<file path="config.mk">
export PLATFORM = asap7
export DESIGN_NAME = pipelined_alu_flat
export DESIGN_NICKNAME = d
export VERILOG_FILES = /design/src/rtl/pipelined_alu_if.sv /design/src/rtl/pipelined_alu.sv /design/src/flat_wrapper.sv
export SDC_FILE = /design/constraint.sdc
export NUM_CORES = 1
export LEC_CHECK = 0
export BUFFER_PORTS_ARGS = -buffer_cell BUFx4_ASAP7_75t_R
export CAP_MARGIN = 20
export CORE_ASPECT_RATIO = 1.5
export CORE_MARGIN = 1.2
export CORE_UTILIZATION = 50
export CORNER = WC
export DETAILED_ROUTE_END_ITERATION = 10
export PLACE_DENSITY = 0.71
export SYNTH_ARGS = -nofsm -noshare
export SYNTH_HDL_FRONTEND = slang
export SYNTH_SLANG_ARGS = --single-unit
</file>
<file path="constraint.sdc">
# times in ps, capacitances in fF
create_clock -name clk -period 825 [get_ports clk]
set_input_delay 123.75 -clock clk [delete_from_list [all_inputs] [get_ports clk]]
set_output_delay 123.75 -clock clk [all_outputs]
set_load 2 [all_outputs]
</file>
<file path="src/rtl/pipelined_alu_if.sv">
// Operand/result bus for pipelined_alu: an operand stream in and a result stream out.
// Both streams use valid/ready: a beat transfers on the rising edge where valid && ready;
// the sender holds its payload stable while valid is high and ready is low.
interface pipelined_alu_if #(
    parameter int WIDTH = 8
) ();
    logic             in_valid;
    logic             in_ready;
    logic [WIDTH-1:0] a;
    logic [WIDTH-1:0] b;
    logic [2:0]       op_code;
    logic             out_valid;
    logic             out_ready;
    logic [WIDTH-1:0] result;
    logic             flag_z;
    logic             flag_n;
    logic             flag_c;
    logic             flag_v;

    modport slave (
        input  in_valid, a, b, op_code, out_ready,
        output in_ready, out_valid, result, flag_z, flag_n, flag_c, flag_v
    );

    modport master (
        output in_valid, a, b, op_code, out_ready,
        input  in_ready, out_valid, result, flag_z, flag_n, flag_c, flag_v
    );
endinterface

</file>
<file path="src/rtl/pipelined_alu.sv">
// Two-stage ALU: S1 captures operands, S2 computes and holds result/flags until consumed.
// Eight ops, Z/N/C/V flags, full back-pressure at one op per cycle.
module pipelined_alu #(
    parameter int WIDTH = 8
) (
    input  logic           clk,
    input  logic           rst_n,
    pipelined_alu_if.slave bus
);
    localparam int SHW = $clog2(WIDTH);

    typedef enum logic [2:0] {
        OP_ADD = 3'b000,
        OP_SUB = 3'b001,
        OP_AND = 3'b010,
        OP_OR  = 3'b011,
        OP_XOR = 3'b100,
        OP_SLL = 3'b101,
        OP_SRL = 3'b110,
        OP_SLT = 3'b111
    } op_e;

    logic             s1_valid_q, s1_valid_d;
    logic [WIDTH-1:0] s1_a_q, s1_a_d;
    logic [WIDTH-1:0] s1_b_q, s1_b_d;
    logic [2:0]       s1_op_q, s1_op_d;

    logic             out_valid_q, out_valid_d;
    logic [WIDTH-1:0] result_q, result_d;
    logic [3:0]       flags_q, flags_d;  // {z, n, c, v}

    logic             s2_ready;
    logic             accept;
    logic             s1_xfer;
    logic             emit;

    logic [WIDTH:0]   sum;
    logic [WIDTH:0]   diff;
    logic [SHW-1:0]   shamt;
    logic [WIDTH-1:0] alu_res;
    logic             alu_c;
    logic             alu_v;

    // in_ready deliberately does not look at in_valid, so producers may wait on it.
    assign s2_ready = !out_valid_q || bus.out_ready;
    assign accept   = bus.in_valid && bus.in_ready;
    assign s1_xfer  = s1_valid_q && s2_ready;
    assign emit     = out_valid_q && bus.out_ready;

    assign bus.in_ready  = !s1_valid_q || s2_ready;
    assign bus.out_valid = out_valid_q;
    assign bus.result    = result_q;
    assign bus.flag_z    = flags_q[3];
    assign bus.flag_n    = flags_q[2];
    assign bus.flag_c    = flags_q[1];
    assign bus.flag_v    = flags_q[0];

    // The top bit of the WIDTH+1 subtraction is the unsigned borrow.
    assign sum   = {1'b0, s1_a_q} + {1'b0, s1_b_q};
    assign diff  = {1'b0, s1_a_q} - {1'b0, s1_b_q};
    assign shamt = s1_b_q[SHW-1:0];

    always_comb begin
        alu_res = '0;
        alu_c   = 1'b0;
        alu_v   = 1'b0;
        case (op_e'(s1_op_q))
            OP_ADD: begin
                alu_res = sum[WIDTH-1:0];
                alu_c   = sum[WIDTH];
                alu_v   = (s1_a_q[WIDTH-1] == s1_b_q[WIDTH-1]) &&
                          (sum[WIDTH-1] != s1_a_q[WIDTH-1]);
            end
            OP_SUB: begin
                alu_res = diff[WIDTH-1:0];
                alu_c   = diff[WIDTH];
                alu_v   = (s1_a_q[WIDTH-1] != s1_b_q[WIDTH-1]) &&
                          (diff[WIDTH-1] != s1_a_q[WIDTH-1]);
            end
            OP_AND: alu_res = s1_a_q & s1_b_q;
            OP_OR:  alu_res = s1_a_q | s1_b_q;
            OP_XOR: alu_res = s1_a_q ^ s1_b_q;
            OP_SLL: alu_res = s1_a_q << shamt;
            OP_SRL: alu_res = s1_a_q >> shamt;
            OP_SLT: alu_res[0] = $signed(s1_a_q) < $signed(s1_b_q);
        endcase
    end

    always_comb begin
        s1_valid_d  = s1_valid_q;
        s1_a_d      = s1_a_q;
        s1_b_d      = s1_b_q;
        s1_op_d     = s1_op_q;
        out_valid_d = out_valid_q;
        result_d    = result_q;
        flags_d     = flags_q;

        if (accept) begin
            s1_valid_d = 1'b1;
            s1_a_d     = bus.a;
            s1_b_d     = bus.b;
            s1_op_d    = bus.op_code;
        end else if (s1_xfer) begin
            s1_valid_d = 1'b0;
        end

        // S2 only reloads on a transfer, so a stalled result never moves.
        if (s1_xfer) begin
            out_valid_d = 1'b1;
            result_d    = alu_res;
            flags_d     = {alu_res == '0, alu_res[WIDTH-1], alu_c, alu_v};
        end else if (emit) begin
            out_valid_d = 1'b0;
        end
    end

    always_ff @(posedge clk or negedge rst_n) begin
        if (!rst_n) begin
            s1_valid_q  <= 1'b0;
            s1_a_q      <= '0;
            s1_b_q      <= '0;
            s1_op_q     <= '0;
            out_valid_q <= 1'b0;
            result_q    <= '0;
            flags_q     <= '0;
        end else begin
            s1_valid_q  <= s1_valid_d;
            s1_a_q      <= s1_a_d;
            s1_b_q      <= s1_b_d;
            s1_op_q     <= s1_op_d;
            out_valid_q <= out_valid_d;
            result_q    <= result_d;
            flags_q     <= flags_d;
        end
    end
endmodule

</file>
<file path="src/flat_wrapper.sv">
// flat-port wrapper written by rule: the top's interface ports become plain ports
module pipelined_alu_flat 
#(
    parameter int WIDTH = 8
)
  (clk, rst_n, bus_in_valid, bus_a, bus_b, bus_op_code, bus_out_ready, bus_in_ready, bus_out_valid, bus_result, bus_flag_z, bus_flag_n, bus_flag_c, bus_flag_v);
  pipelined_alu_if #(.WIDTH(WIDTH)) bus_i ();
  input  logic clk;
  input  logic rst_n;
  input wire logic [$bits(bus_i.in_valid)-1:0] bus_in_valid;
  input wire logic [$bits(bus_i.a)-1:0] bus_a;
  input wire logic [$bits(bus_i.b)-1:0] bus_b;
  input wire logic [$bits(bus_i.op_code)-1:0] bus_op_code;
  input wire logic [$bits(bus_i.out_ready)-1:0] bus_out_ready;
  output wire logic [$bits(bus_i.in_ready)-1:0] bus_in_ready;
  output wire logic [$bits(bus_i.out_valid)-1:0] bus_out_valid;
  output wire logic [$bits(bus_i.result)-1:0] bus_result;
  output wire logic [$bits(bus_i.flag_z)-1:0] bus_flag_z;
  output wire logic [$bits(bus_i.flag_n)-1:0] bus_flag_n;
  output wire logic [$bits(bus_i.flag_c)-1:0] bus_flag_c;
  output wire logic [$bits(bus_i.flag_v)-1:0] bus_flag_v;
  assign bus_i.in_valid = bus_in_valid;
  assign bus_i.a = bus_a;
  assign bus_i.b = bus_b;
  assign bus_i.op_code = bus_op_code;
  assign bus_i.out_ready = bus_out_ready;
  assign bus_in_ready = bus_i.in_ready;
  assign bus_out_valid = bus_i.out_valid;
  assign bus_result = bus_i.result;
  assign bus_flag_z = bus_i.flag_z;
  assign bus_flag_n = bus_i.flag_n;
  assign bus_flag_c = bus_i.flag_c;
  assign bus_flag_v = bus_i.flag_v;
  pipelined_alu #(.WIDTH(WIDTH)) u_core (.clk(clk), .rst_n(rst_n), .bus(bus_i));
endmodule
</file>
After elaboration in Yosys (flattened, before gate mapping)
Cells that the tools add are included.
- word-level logic and storage cells: 47
- output and inout port bits: 14
- flip-flop bits (word level): 33
- input port bits: 23
- shifts and indexed selects: 2
- equal/unequal tests: 11
- add/sub/neg operators: 2
- reduce and logical (&&, ||, !) cells: 13
- muxes and demuxes: 8
- bitwise gates (word level): 3
- order comparisons: 1
- operators by type and width (kind ; count):
    7-bit case mux with 7 select lines ; 1
    3-bit == test (second input constant) ; 4
    8-bit by 8-bit adder with 9-bit output ; 1
    8-bit by 8-bit subtractor with 9-bit output ; 1
    8-bit AND ; 1
    8-bit zero test ; 1
    8-bit < comparator ; 1
    8-bit bitwise OR ; 1
    1-bit case mux with 8 select lines ; 1
    8-bit by 3-bit left shift with 8-bit output ; 1
    8-bit by 3-bit >> shifter with 8-bit output ; 1
    8-bit bitwise XOR ; 1
    3-bit by 2-bit == test with 1-bit output (second input constant) ; 2
    1-bit logical AND ; 5
    1-bit 2-to-1 mux ; 4
    1-bit case mux with 2 select lines ; 2
    2-bit nonzero test ; 2
    3-bit by 1-bit == test with 1-bit output (second input constant) ; 1
    3-bit zero test ; 1
    1-bit inequality test ; 3
    1-bit zero test ; 2
    1-bit logical OR ; 2
    1-bit == test ; 1

Longest topological paths before layout
Gate-level depths: netlist (run 1).
- word-level depth: 5
- depth in mapped cells: 15
- mapped depth without buffers: 12

Least setup slack after synthesis (run 1)
OpenSTA, ideal clock, no wires.
- path type: reg2reg
- start: register u_core.s1_b_q[1]
- end: register u_core.flags_q[3]
- period minus slack after synthesis: 733.4 ps
- setup time: 33.0 ps
- slack: 91.6 ps
- stages on the path, launching flop included: 15
- arrival: 700.4 ps
- required time: 792.0 ps
- buffers on the path: 2
- cells stage by stage: DFFASRHQNx1 > INVx1 > BUFx2 > FAx1 > AO21x1 > AO22x1 > FAx1 > NAND2x1 > OA21x2 > OA222x2 > OA211x2 > OA211x2 > AND4x1 > AO32x1 > BUFx3
- cells in the longest elaborated chain, start to end: 3
- elaborated cells between the ends (all ways): 11
- those cells by class: add/sub: 2; order compare: 1; shift: 2; mux: 2; bitwise: 3; reduce/logical: 1
- RTL lines (item ; line ; text):
    start: declaration ; pipelined_alu.sv:25 ; logic [WIDTH-1:0] s1_b_q, s1_b_d;
    start signal: assignment ; pipelined_alu.sv:121 ; s1_b_q <= '0;
    start signal: assignment ; pipelined_alu.sv:129 ; s1_b_q <= s1_b_d;
    8-bit by 8-bit subtractor with 9-bit output, or another cell as far along ; pipelined_alu.sv:60 ; assign diff = {1'b0, s1_a_q} - {1'b0, s1_b_q};
    7-bit case mux with 7 select lines / 1-bit case mux with 8 select lines (equally long branches) ; pipelined_alu.sv:67 ; case (op_e'(s1_op_q))
    8-bit zero test * ; pipelined_alu.sv:111 ; flags_d = {alu_res == '0, alu_res[WIDTH-1], alu_c, alu_v};
    end signal: assignment ; pipelined_alu.sv:133 ; flags_q <= flags_d;
    end: declaration ; pipelined_alu.sv:30 ; logic [3:0] flags_q, flags_d;
Mark *: on every way between the ends. The rest lies on a longest branch, timed or not.
A chain may end at the register's enable or synchronous reset.

Worst setup path after layout (run 1)
- start: register u_core.s1_a_q[0]
- end: register u_core.flags_q[3]
- cells in the longest elaborated chain, start to end: 3
- elaborated cells between the ends (all ways): 11
- those cells by class: add/sub: 2; order compare: 1; shift: 2; mux: 2; bitwise: 3; reduce/logical: 1
- RTL lines (item ; line ; text):
    start: declaration ; pipelined_alu.sv:24 ; logic [WIDTH-1:0] s1_a_q, s1_a_d;
    start signal: assignment ; pipelined_alu.sv:120 ; s1_a_q <= '0;
    start signal: assignment ; pipelined_alu.sv:128 ; s1_a_q <= s1_a_d;
    8-bit by 8-bit subtractor with 9-bit output, or another cell as far along ; pipelined_alu.sv:60 ;
    1-bit case mux with 8 select lines / 7-bit case mux with 7 select lines (equally long branches) ; pipelined_alu.sv:67 ;
    8-bit zero test * ; pipelined_alu.sv:111 ;
Marks and branches as above.

==> results of run 1 <==
synthesized netlist by cell type (4+ instances only):
cell / count / area [µm²]
AOI21x1: 10 / 1.17
XOR2x2: 6 / 0.962
NAND2x1: 14 / 1.22
OA211x2: 22 / 2.57
OR4x1: 8 / 0.816
AO221x1: 5 / 0.729
AO22x1: 4 / 0.525
OA22x2: 4 / 0.583
NOR2x1: 28 / 2.45
BUFx3: 5 / 0.437
AO21x1: 45 / 3.94
INVx1: 27 / 1.18
OA21x2: 28 / 2.86
BUFx2: 30 / 2.19
FAx1: 4 / 0.816
OR2x2: 17 / 1.49
MAJx2: 14 / 1.84
XNOR2x2: 9 / 1.44
OR3x1: 26 / 2.27
AND3x1: 7 / 0.612
AND2x2: 13 / 1.14
DFFASRHQNx1: 32 / 12.1
power by group through the flow:
stage          Clock (W)  Sequential, W  Combinational (W)
2_1_floorplan          0      0.0000450          0.0000984
5_1_grt        0.0000273      0.0000528           0.000113
4_1_cts        0.0000260      0.0000520           0.000108
3_5_place_dp           0      0.0000527           0.000108
3_3_place_gp           0      0.0000525           0.000107
6_report       0.0000253      0.0000520           0.000108
worst max-delay path, stage by stage (launching register included):
cell and delay, ps:
DFFASRHQNx1 136, NOR2x1 60, FAx1 55, AO21x1 41, AO22x1 43, FAx1 83, NAND2x1 30, OA21x2 35
OA222x2 46, OA211x2 43, OA211x2 40, AND4x1 45, AO32x1 36
logic make-up after synthesis:
logic type / synth area share
xor gates and xnor gates: 0.0524
and+or+nand+nor: 0.228
other: 0.000953
DFF: 0.264
adders and majority gates: 0.0578
buffers and inverters: 0.0950
AOI/OAI and AO/OA: 0.302
per-stage QoR:
stage	hold slack, ps	instance area (µm²)	power, W	utilization
after floorplan	80.3	47.3	0.000143	-
after global placement	83.3	51.2	0.000160	0.580
after CTS	60.2	52.0	0.000186	0.590
after global routing	58.8	52.0	0.000193	0.590
after detailed placement	84.0	51.2	0.000160	0.580
final	58.3	52.0	0.000185	0.590
registers in the layout, indices dropped and copies added, names as in the netlist:
register,flops
u_core.s1_a_q,8
u_core.s1_b_q,8
u_core.bus.result,7
u_core.flags_q,4
u_core.s1_op_q,3
u_core.bus.out_valid,1
u_core.s1_valid_q,1
layer usage:
layer	track usage	part of all wire	vias to the layer above
M6	0	0	0
M1	-	-	1372
M4	0.0233	0.083	38
M7	0	0	-
M5	0.0357	0.049	0
M3	0.198	0.56	189
M2	0.158	0.31	1967
cell type report:
| type | instances | area, µm² | share of cell area |
|---|---|---|---|
| timing repair buffer | 45 | 4.33 | 0.0833 |
| multi-input combinational | 278 | 29.4 | 0.565 |
| sequential | 32 | 12.1 | 0.233 |
| clock buffer | 8 | 0.831 | 0.0160 |
| tap | 84 | 2.45 | 0.0471 |
| inverter | 31 | 1.47 | 0.0283 |
| tie | 32 | 1.40 | 0.0269 |
worst max path at each step:
stage                                   end  cells after the start  slack, ps
after floorplan           u_core.flags_q[3]                     14         92
after global placement    u_core.flags_q[3]                     12        135
after detailed placement  u_core.flags_q[3]                     12        111
after CTS                 u_core.flags_q[3]                     12        109
after global routing      u_core.flags_q[3]                     12         76
final                     u_core.flags_q[3]                     12        104
==> results.toml, run 1 <==
[global_route]
grt_overflow = 0
track_usage = 0.0861
grt_max_degree = 33
grt_pass1_wl_um = 1570
grt_pass1_vias = 3360

[critical_path]
timing.rr.start = "u_core.s1_a_q[0]"
start_kind = "flop"
worst_ep_required_time_ps = 878
critPathArrivalTime_ps = 774
path_class = "flop to flop"
critPathCaptureType = "flop"
worstPathMaxFanout = 10
regToRegSetupSlack_ps = 104
reg2regPathDepth = 12
crit_start = "u_core.s1_a_q[0]"
r2r-end = "u_core.flags_q[3]"

[routing]
drt-total-wl_um = 980
dr_wl_m4_um = 81
wl_per_cell_um = 1.92
drcViolationCount = 0
wl_m2_um = 301
first_pass_iters = 2
final_antenna_net_count = 0
vias = 3566
wl_m3_um = 549
drt_iter0_markers = 107
viasPerCell = 6.99

[logic_synthesis]
syn_inst = 378
syn_avg_cell_area_um2 = 0.121
ys_seq_area_frac = 0.264
ys_types = 35
synth-async-reset-ratio = 1.00
ys_seq_elements = 32
synth_area_um2 = 45.9
ys.flop_type = "DFFASRHQNx1"
ys_warn_count = 1

[job]
drv_cap = 0

[final_layout]
num_antenna_cells = 0
synthToLayoutAreaGrowth_pct = 13.2
drive_gt1_frac = 0.406
layout_common_cells = "45 x AO21x1, 41 x BUFx4, 32 x DFFASRHQNx1, 32 x TIEHIx1"
mostFrequentLayoutCell = "AO21x1"
fillers = 511
fin_cells = 510
final_nets = 452

[floorplan]
fp.dieH_um = 14.1
pin_count = 37
die_w_um = 10.2
die_area_um2 = 145
core_area_um2 = 88.2
placementRows = 42
initial_utilization = 0.521

[timing]
rsz0062_at_grt = "false"
skew_ps = 5.03
tns_ps = 0
max_freq_mhz = 1390
finalHoldViolations = 0
period_minus_slack_ps = 721
worst_slack_ps = 104
worstMarginPinSlew_ps = 216
slew_headroom = 0.325
finalCritPeriodShare = 0.874
finalSetupViolations = 0
drv_slew = 0

[cts]
root_buffer = "BUFx4"
tritoncts = "done"
numCtsBuffers = 5
clock-sinks = 32
cts.path.max_buffers = 2
htreeDepth = 2
cts_setup_buffers = 0
clock_latency_ps = 80
clkTransAtPathRegs_ps = 31
holdBufCountCts = 0
ctsResizeCount = 0

[placed_design]
place.gp.congestion = 0.567
placed_cells = 502
dp_worst_setup_slack_ps = 111
hpwl_um = 763
port_buffers = 36

[power]
power.density_mw_per_mm2 = 3560
p_leak_nw = 494
p_sw_w = 0.0000707
ir_drop_mv = 1.18
p_comb_frac = 0.583
p_seq_frac = 0.281
clkPwrFrac = 0.136
intPower_w = 0.000114
switching_share = 0.382

[run_status]
outcome = "finished clean"

[worst_hold_path]
hold_path.class = "input pin to asynchronous set/reset pin"
Note: power is estimated with default switching activity, not from simulation.
==> inputs of run 2 (changes only) <==
==> constraint.sdc (replaced) <==
# times in ps, capacitances in fF
create_clock -name clk -period 825 [get_ports clk]
set_input_delay 165 -clock clk [delete_from_list [all_inputs] [get_ports clk]]
set_output_delay 165 -clock clk [all_outputs]
set_load 2 [all_outputs]
==> run 2 against run 1 <==
Compared with the run above:
- sequential share of layout area is the same
- routed wire length grew 0.82%
- hold slack gained 25 ps
- critical path type unchanged
- worst setup slack gained 11 ps
- via count shrank 1.3%
- clock-buffer cell count is the same
- sequential cell count is the same
- clock skew shrank 0.53 ps
- die area is the same
- highest routed layer unchanged
==> results.toml, run 2 (synthesis gave the netlist of run 1 again) <==
[run_status]
outcome = "finished clean"

[floorplan]
core_area_um2 = 88.2
fp.dieH_um = 14.1
placementRows = 42
pin_count = 37
initial_utilization = 0.521
die_w_um = 10.2
die_area_um2 = 145

[cts]
tritoncts = "done"
clock_latency_ps = 79
clock-sinks = 32
ctsResizeCount = 0
clkTransAtPathRegs_ps = 30
numCtsBuffers = 5
cts.path.max_buffers = 2
cts_setup_buffers = 0
root_buffer = "BUFx4"
htreeDepth = 2
holdBufCountCts = 0

[critical_path]
regToRegSetupSlack_ps = 115
path_class = "flop to flop"
timing.rr.start = "u_core.s1_a_q[0]"
start_kind = "flop"
r2r-end = "u_core.flags_q[3]"
worstPathMaxFanout = 10
critPathCaptureType = "flop"
worst_ep_required_time_ps = 877
reg2regPathDepth = 12
critPathArrivalTime_ps = 762

[power]
p_leak_nw = 494
ir_drop_mv = 1.19
power.density_mw_per_mm2 = 3570
clkPwrFrac = 0.137
p_seq_frac = 0.280
switching_share = 0.382
intPower_w = 0.000114
p_sw_w = 0.0000709
p_comb_frac = 0.583

[routing]
wl_per_cell_um = 1.94
routed.top_layer = "M5"
viasPerCell = 6.90
first_pass_iters = 4
wl_m2_um = 316
drcViolationCount = 0
drt_iter0_markers = 117
wl_m3_um = 555
drt-total-wl_um = 988
dr_wl_m4_um = 80
final_antenna_net_count = 0
vias = 3519

[timing]
finalSetupViolations = 0
period_minus_slack_ps = 710
max_freq_mhz = 1410
finalCritPeriodShare = 0.861
worstMarginPinSlew_ps = 215
skew_ps = 4.49
finalHoldViolations = 0
slew_headroom = 0.328
drv_slew = 0
tns_ps = 0
rsz0062_at_grt = "false"

[worst_hold_path]
hp-start = "u_core.flags_q[1]"
min_delay_path_depth = 1
hold_path.class = "flop to flop"
hold_end = "u_core.flags_q[1]"

[placed_design]
hpwl_um = 766
dpl_cell_area_um2 = 51.2
place.gp.congestion = 0.566
port_buffers = 36

[final_layout]
final_nets = 452
layout_common_cells = "45 x AO21x1, 41 x BUFx4, 32 x DFFASRHQNx1, 32 x TIEHIx1"
drive_gt1_frac = 0.406
mostFrequentLayoutCell = "AO21x1"
design_area_um2 = 52.0
fillers = 515
synthToLayoutAreaGrowth_pct = 13.2
num_antenna_cells = 0

[job]
drv_cap = 0

[global_route]
grt_overflow = 0
track_usage = 0.0845
grt_pass1_wl_um = 1530
grt_pass1_vias = 3204
grt_max_degree = 33
[run 2: worst max path at each step]
stage | end | depth (start not counted) | slack, ps | start
2_1_floorplan | u_core.flags_q[3] | 14 | 92 | u_core.s1_b_q[1]
3_3_place_gp | u_core.flags_q[3] | 12 | 135 | u_core.s1_a_q[0]
3_5_place_dp | u_core.flags_q[3] | 12 | 117 | u_core.s1_a_q[0]
4_1_cts | u_core.flags_q[3] | 12 | 115 | u_core.s1_a_q[0]
5_1_grt | u_core.flags_q[3] | 12 | 93 | u_core.s1_a_q[0]
6_report | u_core.flags_q[3] | 12 | 115 | u_core.s1_a_q[0]
[run 2: worst max-delay path, stage by stage (launching register included)]
cell and delay, ps:
DFFASRHQNx1 135, NOR2x1 59, FAx1 53, AO21x1 40, AO22x1 42, FAx1 78, NAND2x1 30, OA21x2 35
OA222x2 46, OA211x2 43, OA211x2 41, AND4x1 45, AO32x1 36
[run 2: per-stage QoR]
| step | hold slack [ps] | utilization | std cells | power (W) | worst slack, ps |
|---|---|---|---|---|---|
| 2_1_floorplan | 80.3 | - | 409 | 0.000143 | 91.6 |
| 3_3_place_gp | 83.3 | 0.580 | 502 | 0.000160 | 135 |
| 3_5_place_dp | 84.7 | 0.580 | 502 | 0.000160 | 117 |
| 4_1_cts | 84.6 | 0.590 | 510 | 0.000186 | 115 |
| 5_1_grt | 87.5 | 0.590 | 510 | 0.000193 | 93.4 |
| 6_report | 83.1 | 0.590 | 510 | 0.000186 | 115 |
[run 2: final cells by class]
class | instances | area, µm² | share of cell area
multi-input cells | 278 | 29.4 | 0.565
flip-flops and latches | 32 | 12.1 | 0.233
repair buffers | 45 | 4.33 | 0.0833
well taps | 84 | 2.45 | 0.0471
inverters | 31 | 1.47 | 0.0283
tie cells | 32 | 1.40 | 0.0269
clock buffers | 8 | 0.831 | 0.0160
[run 2: routing by layer]
| layer | vias to the layer above | global-route usage |
|---|---|---|
| M5 | 0 | 0.0268 |
| M2 | 1923 | 0.157 |
| M7 | - | 0 |
| M6 | 0 | 0 |
| M3 | 188 | 0.199 |
| M4 | 36 | 0.0216 |
| M1 | 1372 | - |
[run 2: power by group through the flow]
stage	sequential [W]	combinational (W)	clock (W)
6_report	0.0000520	0.000108	0.0000255
5_1_grt	0.0000528	0.000113	0.0000272
4_1_cts	0.0000520	0.000108	0.0000260
3_5_place_dp	0.0000527	0.000108	0
3_3_place_gp	0.0000525	0.000107	0
2_1_floorplan	0.0000450	0.0000984	0
==> inputs of run 3 (changes only) <==
- CORE_ASPECT_RATIO: 1.5 -> default
==> run 3 against run 2 <==
Compared with the run above:
- first-iteration DRC count is 15% higher
- die area is 0.66% lower
- clock-buffer cell count stayed put
- core utilization is 0.096 points higher
- worst setup slack better by 0.97 ps
- clock skew is 2.1 ps higher
- hold slack worse by 0.84 ps
- routed wire length is 4.1% lower
- critical path type unchanged
- largest power group unchanged
- highest routed layer unchanged
==> results.toml, run 3 (synthesis gave the netlist of run 1 again) <==
[run_status]
outcome = "finished clean"

[timing]
rsz0062_at_grt = "false"
drv_slew = 0
skew_ps = 6.62
finalHoldViolations = 0
worst_slack_ps = 116
slew_headroom = 0.321
period_minus_slack_ps = 709
tns_ps = 0
holdWs_ps = 82.2
worstMarginPinSlew_ps = 217
finalCritPeriodShare = 0.860
max_freq_mhz = 1410
finalSetupViolations = 0

[cts]
root_buffer = "BUFx2"
clock-sinks = 32
clkTransAtPathRegs_ps = 48
clock_latency_ps = 77
htreeDepth = 2
holdBufCountCts = 0
cts.path.max_buffers = 2
tritoncts = "done"
ctsResizeCount = 0
cts_setup_buffers = 0
numCtsBuffers = 5

[worst_hold_path]
hp-start = "u_core.flags_q[1]"
hold_path.class = "flop to flop"
hold_end = "u_core.flags_q[1]"
min_delay_path_depth = 1

[placed_design]
placed_cells = 488
dp_worst_setup_slack_ps = 120
port_buffers = 36
dpl_cell_area_um2 = 50.8
place.gp.congestion = 0.593
hpwl_um = 726

[floorplan]
initial_utilization = 0.526
die_w_um = 12.0
core_area_um2 = 87.2
die_area_um2 = 144
fp.dieH_um = 12.0
placementRows = 34
pin_count = 37

[job]
drv_cap = 0

[critical_path]
worstPathMaxFanout = 10
worst_ep_required_time_ps = 877
path_class = "flop to flop"
start_kind = "flop"
critPathArrivalTime_ps = 762
r2r-end = "u_core.flags_q[3]"
critPathCaptureType = "flop"
reg2regPathDepth = 12
regToRegSetupSlack_ps = 116
timing.rr.start = "u_core.s1_a_q[0]"

[routing]
drt_iter0_markers = 135
drcViolationCount = 0
drt-total-wl_um = 947
vias = 3573
final_antenna_net_count = 0
wl_per_cell_um = 1.91
first_pass_iters = 4
viasPerCell = 7.20

[power]
p_seq_frac = 0.281
p_comb_frac = 0.596
intPower_w = 0.000110
clkPwrFrac = 0.122
ir_drop_mv = 1.00
p_leak_nw = 492
power.density_mw_per_mm2 = 3530
p_sw_w = 0.0000709
switching_share = 0.390

[global_route]
grt_overflow = 0
track_usage = 0.0791
grt_pass1_wl_um = 1550
grt_pass1_vias = 3165
grt_max_degree = 33

[final_layout]
mostFrequentLayoutCell = "AO21x1"
drive_gt1_frac = 0.409
num_antenna_cells = 0
design_area_um2 = 51.5
layout_common_cells = "45 x AO21x1, 36 x BUFx4, 32 x DFFASRHQNx1, 32 x TIEHIx1"
synthToLayoutAreaGrowth_pct = 12.2
fillers = 512
final_nets = 454
fin_cells = 496
[run 3: changes by cell type in the layout (fill, tap and decap cells not counted)]
cell / delta
BUFx2: +7
BUFx4: -5
[run 3: worst max-delay path, cell delays in order, from the launching register on]
cell         delay (ps)
DFFASRHQNx1         141
NOR2x1               59
FAx1                 54
AO21x1               40
AO22x1               42
FAx1                 76
NAND2x1              28
OA21x2               34
OA222x2              46
OA211x2              44
OA211x2              40
AND4x1               44
AO32x1               35
[run 3: cell type report]
cell class / instances / area, µm² / share of cell area
Tie cell: 32 / 1.40 / 0.0272
Multi-Input combinational cell: 278 / 29.4 / 0.570
Inverter: 31 / 1.47 / 0.0286
Tap cell: 68 / 1.98 / 0.0385
Sequential cell: 32 / 12.1 / 0.235
Timing Repair Buffer: 47 / 4.48 / 0.0869
Clock buffer: 8 / 0.685 / 0.0133
[run 3: stage by stage]
stage | power, W | util
2_1_floorplan | 0.000143 | -
3_3_place_gp | 0.000160 | 0.583
3_5_place_dp | 0.000160 | 0.583
4_1_cts | 0.000182 | 0.591
5_1_grt | 0.000189 | 0.591
6_report | 0.000182 | 0.591
[run 3: metal layers]
| layer | vias to the layer above | part of all wire | wire length [µm] | global-route usage |
|---|---|---|---|---|
| M1 | 1376 | - | - | - |
| M2 | 1949 | 0.38 | 362 | 0.188 |
| M3 | 223 | 0.50 | 470 | 0.160 |
| M4 | 25 | 0.096 | 91 | 0.0184 |
| M5 | 0 | 0.023 | 22 | 0.0159 |
| M6 | 0 | 0 | 0 | 0 |
| M7 | - | 0 | 0 | 0 |
[run 3: how the worst max path moves through the flow]
stage / startpoint / end / slack [ps]
after global routing: u_core.s1_a_q[0] / u_core.flags_q[3] / 90
after CTS: u_core.s1_a_q[0] / u_core.flags_q[3] / 114
final: u_core.s1_a_q[0] / u_core.flags_q[3] / 116
after detailed placement: u_core.s1_a_q[0] / u_core.flags_q[3] / 120
after floorplan: u_core.s1_b_q[1] / u_core.flags_q[3] / 92
after global placement: u_core.s1_a_q[0] / u_core.flags_q[3] / 134
[run 3: power by group through the flow]
stage	registers [W]	clock network, W	logic [W]
2_1_floorplan	0.0000450	0	0.0000984
3_3_place_gp	0.0000519	0	0.000108
3_5_place_dp	0.0000521	0	0.000108
4_1_cts	0.0000511	0.0000225	0.000108
5_1_grt	0.0000520	0.0000236	0.000113
6_report	0.0000512	0.0000222	0.000108
